**src/rtl/cpu_sequencer_pkg.sv**
```systemverilog
// cpu_sequencer_pkg: trit codes, FSM state encodings and trit helpers for the ternary core sequencer
package cpu_sequencer_pkg;
  localparam logic [1:0] T_0 = 2'b00;
  localparam logic [1:0] T_P = 2'b01;
  localparam logic [1:0] T_N = 2'b10;
  localparam logic [3:0] S_IDLE   = 4'd0;
  localparam logic [3:0] S_FETCH  = 4'd1;
  localparam logic [3:0] S_DECODE = 4'd2;
  localparam logic [3:0] S_EXEC   = 4'd3;
  localparam logic [3:0] S_MEM    = 4'd4;
  localparam logic [3:0] S_WB     = 4'd5;
  localparam logic [3:0] S_NEXT   = 4'd6;
  localparam logic [3:0] S_HALT   = 4'd7;
  localparam logic [3:0] S_FAULT  = 4'd8;
  // The unused code 2'b11 decodes as zero.
  function automatic logic signed [3:0] trit_val(input logic [1:0] t);
    return t == T_P ? 4'sd1 : t == T_N ? -4'sd1 : 4'sd0;
  endfunction
  function automatic logic [1:0] trit_enc(input logic signed [3:0] v);
    return v > 4'sd0 ? T_P : v < 4'sd0 ? T_N : T_0;
  endfunction
endpackage

```
**src/rtl/cpu_sequencer_trit_adder.sv**
```systemverilog
// trit_adder: N-trit balanced-ternary ripple adder, carry out discarded (wraps modulo 3^N)
//   a_i, b_i : 2N-bit trit-encoded operands
//   sum_o    : 2N-bit trit-encoded sum
module trit_adder import cpu_sequencer_pkg::*; #(
  parameter int N = 9
) (
  input  logic [2*N-1:0] a_i,
  input  logic [2*N-1:0] b_i,
  output logic [2*N-1:0] sum_o
);
  logic signed [3:0] c [N];
  assign c[0] = 4'sd0;
  for (genvar i = 0; i < N; i++) begin : g_trit
    logic signed [3:0] s;
    assign s = trit_val(a_i[2*i+:2]) + trit_val(b_i[2*i+:2]) + c[i];
    assign sum_o[2*i+:2] = trit_enc(s > 4'sd1 ? s - 4'sd3 : s < -4'sd1 ? s + 4'sd3 : s);
    if (i < N - 1) begin : g_carry
      assign c[i+1] = s > 4'sd1 ? 4'sd1 : s < -4'sd1 ? -4'sd1 : 4'sd0;
    end
  end
endmodule

```
**src/rtl/cpu_sequencer.sv**
```systemverilog
// cpu_sequencer: multi-cycle FSM, ternary PC and instruction register with memory handshake and timeout
//   clock/reset            : clock, synchronous active-high reset
//   execute/step_mode      : start on rising edge; step_mode stops after each instruction
//   op_*                   : decoder flags for the latched ir
//   branch_taken/offset    : relative branch applied in NEXT
//   data_addr              : load/store address
//   mem_ready/read_data    : memory completion and read data
//   mem_address/req/we     : memory request bus
//   ir, pc, state          : architectural and debug state
//   do_*                   : one-cycle datapath strobes
//   halted, fault          : sticky status
module cpu_sequencer import cpu_sequencer_pkg::*; #(
  parameter int WORD_SIZE     = 9,
  parameter int MEM_ADDR_SIZE = 9,
  parameter int WAIT_LIMIT    = 16
) (
  input  logic                       clock,
  input  logic                       reset,
  input  logic                       execute,
  input  logic                       step_mode,
  input  logic                       op_alu,
  input  logic                       op_load,
  input  logic                       op_store,
  input  logic                       op_halt,
  input  logic                       op_wb,
  input  logic                       branch_taken,
  input  logic [2*MEM_ADDR_SIZE-1:0] branch_offset,
  input  logic [2*MEM_ADDR_SIZE-1:0] data_addr,
  input  logic                       mem_ready,
  input  logic [2*WORD_SIZE-1:0]     mem_read_data,
  output logic [2*MEM_ADDR_SIZE-1:0] mem_address,
  output logic                       mem_req,
  output logic                       mem_we,
  output logic [2*WORD_SIZE-1:0]     ir,
  output logic [2*MEM_ADDR_SIZE-1:0] pc,
  output logic                       do_reg_load,
  output logic                       do_alu,
  output logic                       do_reg_store,
  output logic                       do_next,
  output logic                       halted,
  output logic                       fault,
  output logic [3:0]                 state
);
  localparam int AW = 2 * MEM_ADDR_SIZE;
  localparam int CW = $clog2(WAIT_LIMIT + 2);
  localparam logic [CW-1:0] WAIT_LAST = CW'(WAIT_LIMIT > 0 ? WAIT_LIMIT - 1 : 0);
  localparam logic [AW-1:0] PC_ONE = AW'(T_P);
  logic [3:0] state_q, state_d;
  logic [AW-1:0] pc_q, pc_d, pc_sum;
  logic [2*WORD_SIZE-1:0] ir_q, ir_d;
  logic [CW-1:0] wait_q, wait_d;
  logic exec_q, exec_rise, timeout;
  trit_adder #(.N(MEM_ADDR_SIZE)) u_pc_add (
    .a_i  (pc_q),
    .b_i  (branch_taken ? branch_offset : PC_ONE),
    .sum_o(pc_sum)
  );
  assign exec_rise    = execute && !exec_q;
  assign mem_req      = state_q == S_FETCH || state_q == S_MEM;
  assign mem_we       = state_q == S_MEM && op_store;
  assign mem_address  = state_q == S_MEM ? data_addr : pc_q;
  assign do_reg_load  = state_q == S_DECODE;
  assign do_alu       = state_q == S_EXEC;
  assign do_reg_store = state_q == S_WB;
  assign do_next      = state_q == S_NEXT;
  assign halted       = state_q == S_HALT;
  assign fault        = state_q == S_FAULT;
  assign state        = state_q;
  assign pc           = pc_q;
  assign ir           = ir_q;
  // A ready on the limit cycle is checked first, so it wins over the timeout.
  assign timeout = (WAIT_LIMIT > 0) && wait_q == WAIT_LAST;
  // Only FETCH and MEM request, and they are never adjacent, so leaving them clears the counter.
  assign wait_d  = mem_req && !mem_ready ? wait_q + 1'b1 : '0;
  assign pc_d    = state_q == S_NEXT ? pc_sum : pc_q;
  assign ir_d    = state_q == S_FETCH && mem_ready ? mem_read_data : ir_q;
  always_comb begin
    state_d = state_q;
    case (state_q)
      S_IDLE:   state_d = exec_rise ? S_FETCH : S_IDLE;
      S_FETCH:  state_d = mem_ready ? S_DECODE : timeout ? S_FAULT : S_FETCH;
      S_DECODE: state_d = op_halt ? S_HALT : op_alu ? S_EXEC : (op_load || op_store) ? S_MEM :
                          op_wb ? S_WB : S_NEXT;
      S_EXEC:   state_d = S_WB;
      S_MEM:    state_d = mem_ready ? (op_store ? S_NEXT : S_WB) : timeout ? S_FAULT : S_MEM;
      S_WB:     state_d = S_NEXT;
      S_NEXT:   state_d = step_mode ? S_IDLE : S_FETCH;
      S_HALT:   state_d = S_HALT;
      S_FAULT:  state_d = S_FAULT;
      default:  state_d = S_IDLE;
    endcase
  end
  always_ff @(posedge clock) begin
    exec_q <= execute;
    if (reset) begin
      state_q <= S_IDLE;
      pc_q    <= '0;
      ir_q    <= '0;
      wait_q  <= '0;
    end else begin
      state_q <= state_d;
      pc_q    <= pc_d;
      ir_q    <= ir_d;
      wait_q  <= wait_d;
    end
  end
endmodule

```
**config.mk**
```make
export PLATFORM = ihp-sg13g2
export DESIGN_NAME = cpu_sequencer
export DESIGN_NICKNAME = d
export VERILOG_FILES = /design/src/rtl/cpu_sequencer_pkg.sv /design/src/rtl/cpu_sequencer_trit_adder.sv /design/src/rtl/cpu_sequencer.sv
export SDC_FILE = /design/constraint.sdc
export NUM_CORES = 1
export LEC_CHECK = 0
export BUFFER_PORTS_ARGS = -buffer_cell sg13g2_buf_1
export CORE_ASPECT_RATIO = 0.7
export CORE_MARGIN = 30
export CORE_UTILIZATION = 47
export CTS_CLUSTER_SIZE = 8
export DETAILED_ROUTE_END_ITERATION = 8
export PLACE_DENSITY = 0.7
export SKIP_LAST_GASP = 1
export SYNTH_ARGS = -nofsm -noshare
export SYNTH_HDL_FRONTEND = slang
export SYNTH_HIERARCHICAL = 1
export SYNTH_SLANG_ARGS = --single-unit
```
**constraint.sdc**
```tcl
create_clock -name clock -period 5.8 [get_ports clock]
set_input_delay 1.16 -clock clock [delete_from_list [all_inputs] [get_ports clock]]
set_output_delay 1.16 -clock clock [all_outputs]
set_load 0.02 [all_outputs]
```
* Word level (Yosys, flattened, before mapping)
Cells that the tools add are included.
** Word-level totals
- Register bits after elaboration :: 46
- Input port bits :: 65
- Output and inout bits :: 66
- Logic and storage cells :: 235
** Operators by class
- Add/sub/neg operators :: 36
- Order comparisons :: 36
- Equal/unequal tests :: 45
- Multiplexer cells :: 102
- Bitwise operators :: 1
- Reduce and logical (&&, ||, !) cells :: 10
** Operator list (count)
- two-way mux 4 bit :: 74
- < comparator 4 x 1 -> 1 bit (second input constant) :: 18
- adder 4 bit :: 17
- two-way mux 2 bit :: 21
- adder 4 x 3 -> 4 bit (second input constant) :: 9
- equality test 2 x 1 -> 1 bit (second input constant) :: 18
- equality test 2 bit (second input constant) :: 18
- > comparator 4 x 1 -> 1 bit (second input constant) :: 9
- > comparator 4 x 2 -> 1 bit (second input constant) :: 9
- two-way mux 18 bit :: 2
- one-hot mux 4 bit (9 select lines) :: 1
- subtractor 4 x 3 -> 4 bit (second input constant) :: 9
- equality test 4 x 3 -> 1 bit (second input constant) :: 4
- equality test 4 x 2 -> 1 bit (second input constant) :: 2
- two-way mux 3 bit :: 2
- adder 5 x 1 -> 5 bit (second input constant) :: 1
- equality test 5 x 4 -> 1 bit (second input constant) :: 1
- equality test 4 x 1 -> 1 bit (second input constant) :: 1
- equality test 4 bit (second input constant) :: 1
- logical AND 1 bit :: 4
- zero test 4 bit :: 1
- zero test 1 bit :: 2
- logical OR 1 bit :: 2
- two-way mux 1 bit :: 2
- other kinds (2) :: 2

* Longest topological paths before layout
Gate-level depths: netlist of run 1.
- Word-level depth :: 43
- Gate-level depth with buffers :: 32
- Gate-level depth less buffers :: 22

* Hierarchy
The synthesis of run 1 kept the hierarchy.
** Modules (own cells, without submodules)
- trit_adder :: instances 1, cells an instance 524, area each 5010.7 sq um, seq. area each 0.0 sq um
- cpu_sequencer :: instances 1, cells an instance 271, area each 4534.1 sq um, seq. area each 2253.5 sq um

* Worst setup path before layout of run 1
No wires, ideal clock.
- Path kind :: in2reg
- Start point :: input port branch_taken
- End point :: register pc_q[16] (netlist: pc[16])
- Setup time :: 126 ps
- Data arrival time :: 4413 ps
- Required time :: 5674 ps
- Slack :: 1261 ps
- Stages on the path :: 30
- Buffers on the path :: 10
- Cell sequence :: buf_1 buf_1 nand2b_1 nand2b_1 buf_2 o21ai_1 a221oi_1 buf_4 a21o_1 buf_2 a21oi_2 buf_1 and3_1 buf_1 nor3_1 nor3_2 buf_8 a221oi_1 buf_4 a221oi_1 or2_2 and2_1 buf_4 a221oi_1 nand2_2 o21ai_1 a22oi_1 or4_1 nand2_1 a21oi_1
** Between the ends
- Longest elaborated chain between the ends :: 42
- Elaborated cells between the ends (all ways) :: 94
- Classes of those cells :: add/sub (19); order compare (19); eq/ne (18); mux (38)
** Ends and longest elaborated chain
- start, declared :: RTL line cpu_sequencer.sv:26 : input logic branch_taken,
- two-way mux 18 bit * :: RTL line cpu_sequencer.sv:55 : .b_i (branch_taken ? branch_offset : PC_ONE),
- equality test 2 bit :: RTL line cpu_sequencer_pkg.sv:17 : return t == T_P ? 4'sd1 : t == T_N ? -4'sd1 : 4'sd0;
- two-way mux 4 bit (2 in series) :: RTL line cpu_sequencer_pkg.sv:17
- adder 4 bit :: RTL line cpu_sequencer_trit_adder.sv:15 : assign s = trit_val(a_i[2*i+:2]) + trit_val(b_i[2*i+:2]) + c[i];
- < comparator 4 x 1 -> 1 bit :: RTL line cpu_sequencer_trit_adder.sv:18 : assign c[i+1] = s > 4'sd1 ? 4'sd1 : s < -4'sd1 ? -4'sd1 : 4'sd0;
- two-way mux 4 bit (2 in series) :: RTL line cpu_sequencer_trit_adder.sv:18
- adder 4 bit :: RTL line cpu_sequencer_trit_adder.sv:15
- < comparator 4 x 1 -> 1 bit :: RTL line cpu_sequencer_trit_adder.sv:18
- [... 24 more ...]
- two-way mux 4 bit (2 in series) :: RTL line cpu_sequencer_trit_adder.sv:18
- adder 4 bit * :: RTL line cpu_sequencer_trit_adder.sv:15
- adder 4 x 3 -> 4 bit or < comparator 4 x 1 -> 1 bit (tied branches) :: RTL line cpu_sequencer_trit_adder.sv:16 : assign sum_o[2*i+:2] = trit_enc(s > 4'sd1 ? s - 4'sd3 : s < -4'sd1 ? s + 4'sd3 : s);
- two-way mux 4 bit :: RTL line cpu_sequencer_trit_adder.sv:16
- two-way mux 4 bit * :: RTL line cpu_sequencer_trit_adder.sv:16
- > comparator 4 x 1 -> 1 bit * :: RTL line cpu_sequencer_pkg.sv:20 : return v > 4'sd0 ? T_P : v < 4'sd0 ? T_N : T_0;
- two-way mux 2 bit * :: RTL line cpu_sequencer_pkg.sv:20
- named net pc_sum[16] :: RTL line cpu_sequencer.sv:49 : logic [AW-1:0] pc_q, pc_d, pc_sum;
- end signal, assigned :: RTL line cpu_sequencer.sv:102 : pc_q <= pc_d;
- end, declared :: RTL line cpu_sequencer.sv:49
The timed path passes the listed nets; every way through them passes the cells marked *.
A chain may end at the register's enable or synchronous reset.

* Final worst setup path of run 1
Ends and elaborated chain as after synthesis.

==> reports/qor.yml, run 1 <==
sta:
  hold_violations: 0
  clock_skew_ns: 0.00288
  slew_headroom: 0.668
  holdWs_ns: 0.296
  fin_crit_ns: 5.25
  setup_viol: 0
  slew_viol_final: 0
  rsz0062_at_grt: "false"
  worst_slew_pin_slew_ns: 0.832
  fin_setup_tns_ns: 0
  finalWorstSetupSlack_ns: 0.546
  fanout_violations: 0
  max_freq_mhz: 190
  fin_crit_sh: 0.906
grt:
  grt_pass1_wl_um: 37500
  grt.overflow.total: 0
  grt_max_degree: 9
  antenna_found_initial: 0
  track_usage: 0.0769
  grt_pass1_vias: 6094
placement:
  numPortBuffers: 130
  finalWeightedCongestion: 0.595
  dp_hpwl_um: 19600
  place_ws_ns: 0.472
  placed_area_sq_um: 10500
synth:
  ys_seq_elements: 46
  netlist_area_sq_um: 9550
  synth_cell_types: 41
  yosys_warnings: 4
  syn_inst: 795
  syn_avg_cell_area_sq_um: 12.0
  ys_seq_area_frac: 0.236
  synth_flop_cell: "dfrbpq_1"
layout:
  nets: 1040
  final_cell_mix: "buf_1 (186), nand2_1 (126), a21oi_1 (80)"
  drive_gt1_frac: 0.0523
  final_cell_area_sq_um: 10800
  diodes: 0
  layout_commonest_cell: "buf_1"
  final.fill_count: 1217
  area_delta_synth_final_pct: 12.7
die:
  floorplan.initialDensity: 0.479
  die_x_um: 230
  num_rows: 31
  die_h_um: 179
  dieArea_sq_um: 41300
  core_area_sq_um: 19900
  io_pins: 131
  nWellTaps: 0
critical_path:
  slowest_stage: "a221oi_1"
  path_max_fanout: 8
  max_stage_delay_ns: 0.45
  required_ns: 5.85
  r2r_slack_ns: 1.53
  worstSetupPathType: "input port to flip-flop"
  cp_data_arrival_time_ns: 5.30
  end_kind: "flip-flop"
  reg2reg_depth: 23
  critPathLaunch: "branch_taken"
  r2r_end: "pc[16]"
  start_kind: "input port"
  cp_common_cell: "a21oi_1"
  reg2reg_from: "pc[0]"
  worstPathCellList: "buf_1 > and2_1 > inv_1 > and2_1 > a221oi_1 > a21o_1 > a21oi_2 > nor4_1 > or4_1 > a21oi_1 > or4_1 > a221oi_1 > buf_1 > nand4_1 > a21oi_1 > a21o_1 > nor3_2 > a221oi_1 > xnor2_1 > nand2_1 > a21oi_1 > or4_1 > nand2_1 > a21oi_1"
power_and_ir_drop:
  ir_worst_vdd_mv: 1.18
  p_leak_nw: 601
  power_mw: 0.909
  powerDensity_nw_per_um2: 84.5
clock_network:
  cts_setup_buffers: 0
  clockBufferDepth: 2
  path_clk_slew_ns: 0.03
  cts_root_buf: "buf_8"
  cts_tree: "done"
  clk_latency_ns: 0.18
  cts_resized: 0
  holdBufCountCts: 0
  cts_made_buffers: 9
  h-tree-depth: 3
  clock-sinks: 46
worst_hold_path:
  hp-class: "flip-flop to flip-flop"
  min_to: "ir[2]"
  min_from: "ir[2]"
  holdPathStages: 2
route:
  drt_iter0_markers: 338
  drcViolationCount: 0
  wl_um: 23800
  drtPass1Iterations: 4
  ant_nets: 0
  routed_via_density: 6.09
  wl_per_cell_um: 24.4
  via_count: 5942
run:
  maxCapViolations: 0
run_status:
  status: "completed"
power breakdown:
| part | switching [mW] | total, mW | internal [mW] |
|---|---|---|---|
| combinational | 0.152 | 0.246 | 0.0936 |
| clock | 0.0815 | 0.197 | 0.115 |
| sequential | 0.00956 | 0.466 | 0.457 |
| total | 0.243 | 0.909 | 0.665 |
metal layers:
layer | wire [um] | global-route usage | part of all wire
Metal4 | 633 | 0 | 0.027
Metal3 | 12400 | 0.144 | 0.52
Metal2 | 10700 | 0.166 | 0.45
Metal5 | 31 | 0 | 0.0013
per-stage QoR:
step,util,cells
3_3_place_gp,0.529,964
4_1_cts,0.540,975
2_1_floorplan,-,840
5_1_grt,0.540,975
3_5_place_dp,0.529,964
6_report,0.540,975
cells in the mapped netlist (2+ instances only):
master / instances / area (sq um)
a21o_1: 11 / 140
a21oi_1: 80 / 726
a21oi_2: 12 / 174
a221oi_1: 18 / 261
a22oi_1: 20 / 217
and2_1: 36 / 327
and3_1: 6 / 76.2
buf_1: 33 / 240
buf_2: 11 / 99.8
buf_4: 8 / 116
buf_8: 10 / 236
dfrbpq_1: 46 / 2250
inv_1: 27 / 147
mux2_1: 24 / 435
nand2_1: 126 / 914
nand2_2: 11 / 120
nand2b_1: 23 / 209
nand2b_2: 4 / 58.1
nand3_1: 21 / 191
nand3b_1: 4 / 50.8
nand4_1: 12 / 131
nor2_1: 65 / 472
nor2_2: 2 / 21.8
nor2b_1: 29 / 263
nor2b_2: 2 / 25.4
nor3_1: 34 / 308
nor3_2: 3 / 49.0
nor4_1: 21 / 229
nor4_2: 2 / 43.5
o21ai_1: 52 / 472
or2_1: 9 / 81.6
or3_1: 2 / 25.4
or3_2: 2 / 29.0
or4_1: 6 / 87.1
xnor2_1: 11 / 160
xor2_1: 7 / 102
cell families (layout without fill, tap and decap cells):
kind of cell / count (synthesis) / after routing / synth area share
AND/OR/NAND/NOR: 422 / 422 / 0.392
buffers and inverters: 90 / 225 / 0.0886
multiplexers: 24 / 24 / 0.0456
AO/OA/AOI/OAI: 194 / 194 / 0.210
other: 1 / 46 / 0.000760
XOR/XNOR: 18 / 18 / 0.0274
flip-flops: 46 / 46 / 0.236
worst max-delay path by stage:
stage,endpoint,slack (ns),cells after the start
6_report,pc[16],0.55,24
5_1_grt,pc[17],0.24,23
4_1_cts,pc[16],0.64,24
3_5_place_dp,pc[16],0.47,24
3_3_place_gp,pc[16],0.59,24
2_1_floorplan,pc[16],1.26,30
state kept, by name (all words and copies together), names as in the netlist:
| name | flops |
|---|---|
| state | 4 |
| wait_q | 5 |
| ir | 18 |
| pc | 18 |
| exec_q | 1 |
critical path, delay by kind of cell:
| kind | cells | cell delay [ns] |
|---|---|---|
| buf+inv | 3 | 0.43 |
| xor+xnor | 1 | 0.17 |
| simple gates | 10 | 1.57 |
| compound gates | 10 | 1.95 |
layout make-up:
| type | count | area, sq um | area share |
|---|---|---|---|
| clock inverters | 2 | 10.9 | 0.00101 |
| multi-input cells | 658 | 6440 | 0.599 |
| clock buffers | 9 | 212 | 0.0197 |
| tie cells | 46 | 334 | 0.0310 |
| inverters | 28 | 154 | 0.0143 |
| flip-flops and latches | 46 | 2250 | 0.210 |
| repair buffers | 186 | 1350 | 0.126 |
Power figures use the tool's default switching activity.
==> inputs of run 2 (changes only) <==
--- a/config.mk
+++ b/config.mk
@@ -12,6 +12,7 @@
 export CTS_CLUSTER_SIZE = 8
 export DETAILED_ROUTE_END_ITERATION = 8
 export PLACE_DENSITY = 0.7
+export SETUP_SLACK_MARGIN = 0.3
 export SKIP_LAST_GASP = 1
 export SYNTH_ARGS = -nofsm -noshare
 export SYNTH_HDL_FRONTEND = slang
==> constraint.sdc (replaced) <==
create_clock -name clock -period 5.8 [get_ports clock]
set_input_delay 1.16 -clock clock [delete_from_list [all_inputs] [get_ports clock]]
set_output_delay 1.16 -clock clock [all_outputs]
set_load 0.005 [all_outputs]
==> run 2 against run 1 <==
Against the previous run: clock-buffer cell count is the same; worst hold slack better by 0.0057 ns; sequential power is essentially flat; register-to-register slack improved by 0.12 ns; critical path depth is the same; clock power grew 2%; core utilization about the same; critical path type unchanged; highest routed layer unchanged.
==> reports/qor.yml, run 2 (synthesis results as in run 1) <==
run_status:
  status: "completed"
grt:
  grt.overflow.total: 0  # unchanged
  track_usage: 0.0750  # -0.00193
  grt_pass1_wl_um: 36500  # -2.6%
  antenna_found_initial: 0  # unchanged
  grt_max_degree: 9  # unchanged
  grt_pass1_vias: 5888  # -3.4%
route:
  drcViolationCount: 0  # unchanged
  routed_via_density: 6.08  # -0.30%
  drtPass1Iterations: 5  # +1
  wl_um: 23400  # -1.6%
  ant_nets: 0  # unchanged
  via_count: 5930  # -0.20%
  drt_iter0_markers: 293  # -13%
  wl_per_cell_um: 23.9  # -1.7%
critical_path:
  cp_data_arrival_time_ns: 5.09  # -0.21 ns
  required_ns: 5.85  # about the same
  end_kind: "flip-flop"
  worstSetupPathType: "input port to flip-flop"
  start_kind: "input port"
  path_max_fanout: 8  # unchanged
placement:
  finalWeightedCongestion: 0.595  # about the same
  dp_hpwl_um: 19400  # -0.96%
  place_ws_ns: 0.409  # -0.0638 ns
  placed_area_sq_um: 10500  # about the same
  numPortBuffers: 130  # unchanged
  dp_cells: 963  # -0.10%
clock_network:
  cts_root_buf: "buf_8"
  cts_made_buffers: 9  # unchanged
  clock-sinks: 46  # unchanged
  clockBufferDepth: 2  # unchanged
  cts_tree: "done"
  h-tree-depth: 3  # unchanged
  clk_latency_ns: 0.18  # about the same
  holdBufCountCts: 0  # unchanged
  path_clk_slew_ns: 0.03  # about the same
sta:
  fin_crit_ns: 5.05  # -0.205 ns
  worst_slew_pin_slew_ns: 0.877  # +0.0452 ns
  fanout_violations: 0  # unchanged
  clock_skew_ns: 0.00372  # +0.000839 ns
  finalWorstSetupSlack_ns: 0.751  # +0.205 ns
  fin_setup_tns_ns: 0  # unchanged
  slew_headroom: 0.650  # -0.0180
  setup_viol: 0  # unchanged
  fin_crit_sh: 0.870  # -0.0354
  hold_violations: 0  # unchanged
  slew_viol_final: 0  # unchanged
  rsz0062_at_grt: "false"
  max_freq_mhz: 198  # +4.1%
layout:
  fin_cells: 976  # +0.10%
  drive_gt1_frac: 0.0533  # +0.000971
  final_cell_area_sq_um: 10800  # about the same
  nets: 1041  # +0.096%
  area_delta_synth_final_pct: 12.8  # about the same
  layout_commonest_cell: "buf_1"
  final_cell_mix: "buf_1 (186), nand2_1 (126), a21oi_1 (80)"
  diodes: 0  # unchanged
  final.fill_count: 1207  # -0.82%
die:
  floorplan.initialDensity: 0.479  # unchanged
  dieArea_sq_um: 41300  # unchanged
  num_rows: 31  # unchanged
  io_pins: 131  # unchanged
  core_area_sq_um: 19900  # unchanged
  die_x_um: 230  # unchanged
  die_h_um: 179  # unchanged
  nWellTaps: 0  # unchanged
power_and_ir_drop:
  pwr-share-comb: 0.247  # -0.024
  power_switching_share: 0.248  # -0.0193
  power_mw: 0.885  # -2.6%
  internal-power_mw: 0.665  # about the same
  p_clk_frac: 0.227  # +0.010
  netSwitchingPower_mw: 0.220  # -9.7%
  p_leak_nw: 603  # +0.29%
  ir_worst_vdd_mv: 4.48  # +280%
  seqPwrFrac: 0.526  # +0.013
  powerDensity_nw_per_um2: 82.2  # -2.7%
run:
  maxCapViolations: 0  # unchanged
worst_hold_path:
  hp-class: "flip-flop to flip-flop"
-- run 2: changes by cell type in the layout (fill, tap and decap cells not counted) --
cell | previous run | this run
buf_2 | 0 | 1
-- run 2: critical path: stages --
cell and delay, ns:
buf_1 0.11, and2_1 0.15, nor2b_1 0.24, nand2_1 0.30, nor2_1 0.10, a21o_1 0.15, a21oi_2 0.13, nor4_1 0.28
or4_1 0.25, a21oi_1 0.06, or4_1 0.21, a221oi_1 0.15, buf_1 0.19, nand4_1 0.25, a21oi_1 0.14, a21o_1 0.21
nor3_2 0.08, a221oi_1 0.41, xnor2_1 0.18, nand2_1 0.08, a21oi_1 0.08, or4_1 0.08, nand2_1 0.04, a21oi_1 0.06
-- run 2: final cells by class --
class | instances | area [sq um] | share of cell area
Inverter | 28 | 154 | 0.0143
Tie cell | 46 | 334 | 0.0310
Multi-Input combinational cell | 658 | 6440 | 0.598
Clock inverter | 2 | 10.9 | 0.00101
Sequential cell | 46 | 2250 | 0.209
Timing Repair Buffer | 187 | 1360 | 0.126
Clock buffer | 9 | 212 | 0.0197
-- run 2: power groups by stage --
stage               logic [mW]  registers [mW]  clock network [mW]
floorplan                0.156           0.469                   0
global placement         0.217           0.469                   0
detailed placement       0.218           0.470                   0
CTS                      0.219           0.466               0.207
global route             0.246           0.467               0.219
finish                   0.219           0.466               0.201
-- run 2: worst paths after layout --
kind | from | end | slack, ns | cells past startpoint
worst max-delay path | branch_taken | pc[16] | 0.75 | 24
worst min-delay path | wait_q[0] | wait_q[0] | 0.30 | 1
worst max register to register | pc[1] | pc[16] | 1.65 | 23
worst min register to register | wait_q[0] | wait_q[0] | 0.30 | 1
-- run 2: timing repair --
item                       CTS  global route
setup endpoints to repair    0             2
setup buffers                0             2
gates resized for setup      0             0
-- run 2: per-layer routing --
| metal | GRT usage | vias up | wire, um |
|---|---|---|---|
| Metal1 | - | 3097 | - |
| Metal2 | 0.161 | 2664 | 10400 |
| Metal3 | 0.141 | 167 | 12300 |
| Metal4 | 0 | 2 | 691 |
| Metal5 | 0 | - | 14 |
-- run 2: stage by stage --
step,utilization,hold slack [ns]
after floorplan,-,0.274
after global placement,0.529,0.288
after detailed placement,0.529,0.294
after CTS,0.540,0.303
after global routing,0.541,0.319
final,0.541,0.302
==> inputs of run 3 (changes only) <==
--- a/config.mk
+++ b/config.mk
@@ -7,10 +7,11 @@
 export LEC_CHECK = 0
 export BUFFER_PORTS_ARGS = -buffer_cell sg13g2_buf_1
 export CORE_ASPECT_RATIO = 0.7
-export CORE_MARGIN = 30
+export CORE_MARGIN = 22
 export CORE_UTILIZATION = 47
 export CTS_CLUSTER_SIZE = 8
 export DETAILED_ROUTE_END_ITERATION = 8
+export HOLD_SLACK_MARGIN = 0.03
 export PLACE_DENSITY = 0.7
 export SETUP_SLACK_MARGIN = 0.3
 export SKIP_LAST_GASP = 1
==> run 3 against run 2 <==
Against the previous run: routed wire length down 5.2%; critical path depth is the same; critical endpoint is now pc[17]; largest power group unchanged; combinational power fell by 2%; non-clock buffer count grew 2; core utilization grew 0.082 points; register-to-register slack hardly changed; worst hold slack lost 0.0023 ns; first-iteration DRC count shrank 3.1%; clock power barely moved; clock-buffer cell count unchanged; critical path type unchanged.
==> reports/qor.yml, run 3 (synthesis results as in run 1) <==
run_status:
  status: "completed"
sta:
  max_freq_mhz: 200  # +0.87%
  hold_violations: 0  # unchanged
  slew_viol_final: 0  # unchanged
  rsz0062_at_grt: "false"
  fin_crit_sh: 0.863  # -0.00752
  setup_viol: 0  # unchanged
  fanout_violations: 0  # unchanged
  fin_setup_tns_ns: 0  # unchanged
  fin_crit_ns: 5.01  # -0.0436 ns
  clock_skew_ns: 0.00574  # +0.00202 ns
  worst_slew_pin_slew_ns: 0.564  # -0.313 ns
  slew_headroom: 0.775  # +0.125
critical_path:
  crit_buf_inv: 4  # +2
  path_max_fanout: 8  # unchanged
  cp_data_arrival_time_ns: 5.06  # -0.03 ns
  critical-path-top-delay-family: "compound AO/OA/AOI/OAI gates"
  cp_common_cell: "a221oi_1"
  end_kind: "flip-flop"
  start_kind: "input port"
  r2r_slack_ns: 1.64  # about the same
  required_ns: 5.85  # about the same
  critPathLaunch: "branch_taken"
  reg2reg_from: "pc[3]"
  slowest_stage: "a221oi_1"
  max_stage_delay_ns: 0.40  # about the same
  worstSetupPathType: "input port to flip-flop"
  worstPathCellList: "buf_1 > and2_1 > nand2b_1 > nor2_1 > a221oi_1 > a22oi_1 > a21oi_2 > buf_1 > a21oi_1 > nor4_2 > buf_1 > a21oi_1 > nor3_2 > a221oi_1 > buf_1 > a221oi_1 > a21o_1 > nor3_2 > a221oi_1 > xnor2_1 > a221oi_1 > a22oi_1 > nand2_1 > a21oi_1"
die:
  num_rows: 31  # unchanged
  nWellTaps: 0  # unchanged
  die_x_um: 214  # -6.9%
  dieArea_sq_um: 35000  # -15%
  die_h_um: 163  # -8.9%
  floorplan.initialDensity: 0.479  # unchanged
  io_pins: 131  # unchanged
  core_area_sq_um: 19900  # unchanged
placement:
  dp_hpwl_um: 18200  # -6.2%
  placed_area_sq_um: 10500  # about the same
  finalWeightedCongestion: 0.585  # -1.7%
  dp_cells: 962  # -0.10%
  numPortBuffers: 130  # unchanged
clock_network:
  cts_root_buf: "buf_8"
  cts_tree: "done"
  clock-sinks: 46  # unchanged
  holdBufCountCts: 0  # unchanged
  cts_made_buffers: 9  # unchanged
  path_clk_slew_ns: 0.03  # about the same
  clockBufferDepth: 2  # unchanged
  clk_latency_ns: 0.18  # about the same
  h-tree-depth: 3  # unchanged
worst_hold_path:
  min_from: "ir[4]"
  hp-class: "flip-flop to flip-flop"
route:
  routed_via_density: 5.96  # -1.9%
  drtPass1Iterations: 4  # -1
  drt_iter0_markers: 284  # -3.1%
  via_count: 5831  # -1.7%
  metal3WireLength_um: 11400  # -7.5%
  route.metal4.wl_um: 355  # -49%
  ant_nets: 0  # unchanged
  wl_um: 22200  # -5.2%
  wl_per_cell_um: 22.7  # -5.4%
  drcViolationCount: 0  # unchanged
  wl_metal2_um: 10400  # about the same
  highest_layer: "Metal5"
power_and_ir_drop:
  p_leak_nw: 609  # +1.0%
  powerDensity_nw_per_um2: 81.6  # -0.76%
  power_mw: 0.880  # -0.61%
  ir_worst_vdd_mv: 2.07  # -54%
grt:
  grt.overflow.total: 0  # unchanged
  grt_pass1_vias: 5901  # +0.22%
  antenna_found_initial: 0  # unchanged
  track_usage: 0.0842  # +0.00919
  grt_max_degree: 9  # unchanged
  grt_pass1_wl_um: 35300  # -3.4%
layout:
  area_delta_synth_final_pct: 12.9
  diodes: 0  # unchanged
  layout_commonest_cell: "buf_1"
  ff_latch_area_sq_um: 2250  # unchanged
  final.fill_count: 1189  # -1.5%
  nets: 1043  # +0.19%
  fin_cells: 978  # +0.20%
  multi_input_comb_area_sq_um: 6440  # unchanged
  drive_gt1_frac: 0.0542  # +0.000914
  final_cell_area_sq_um: 10800  # +0.15%
  final_cell_mix: "buf_1 (187), nand2_1 (126), a21oi_1 (80)"
run:
  maxCapViolations: 0  # unchanged
-- run 3: changes by cell type in the layout (fill, tap and decap cells not counted) --
cell,before,now
buf_2,1,2
buf_1,186,187
-- run 3: final timing paths --
path,endpoint,cells after the start
max,pc[17],24
min,ir[4],2
max reg2reg,pc[17],23
min reg2reg,ir[4],2
-- run 3: cell type report --
type / instances / area share
inverters: 28 / 0.0143
clock inverters: 2 / 0.00101
flip-flops and latches: 46 / 0.209
tie cells: 46 / 0.0310
multi-input cells: 658 / 0.597
clock buffers: 9 / 0.0197
repair buffers: 189 / 0.128
-- run 3: metal layers --
metal / vias up / track usage
Metal1: 3101 / -
Metal2: 2630 / 0.181
Metal3: 98 / 0.157
Metal4: 2 / 0.000129
Metal5: - / 0.000803
-- run 3: metrics by stage --
step	util	setup WS, ns	hold slack, ns
after floorplan	-	1.26	0.274
after global placement	0.528	0.567	0.292
after detailed placement	0.528	0.473	0.294
after CTS	0.539	0.632	0.303
after global routing	0.541	0.428	0.323
final	0.541	0.795	0.299
-- run 3: what timing repair did --
action | in CTS | in global routing
setup buffers | 0 | 5
hold endpoints to repair | 0 | 0
endpoints found under the setup margin | 0 | 2
resized for setup | 0 | 0
-- run 3: worst min-delay path, cell delays in order, from the launching register on --
cell and delay [ns]:
dfrbpq_1 0.18, nand2_1 0.03, a21oi_1 0.05
-- run 3: power by group --
| part | internal (mW) | total, mW | switching (mW) |
|---|---|---|---|
| registers | 0.457 | 0.466 | 0.00956 |
| logic | 0.0927 | 0.215 | 0.122 |
| clock network | 0.115 | 0.199 | 0.0831 |
| total | 0.664 | 0.880 | 0.215 |
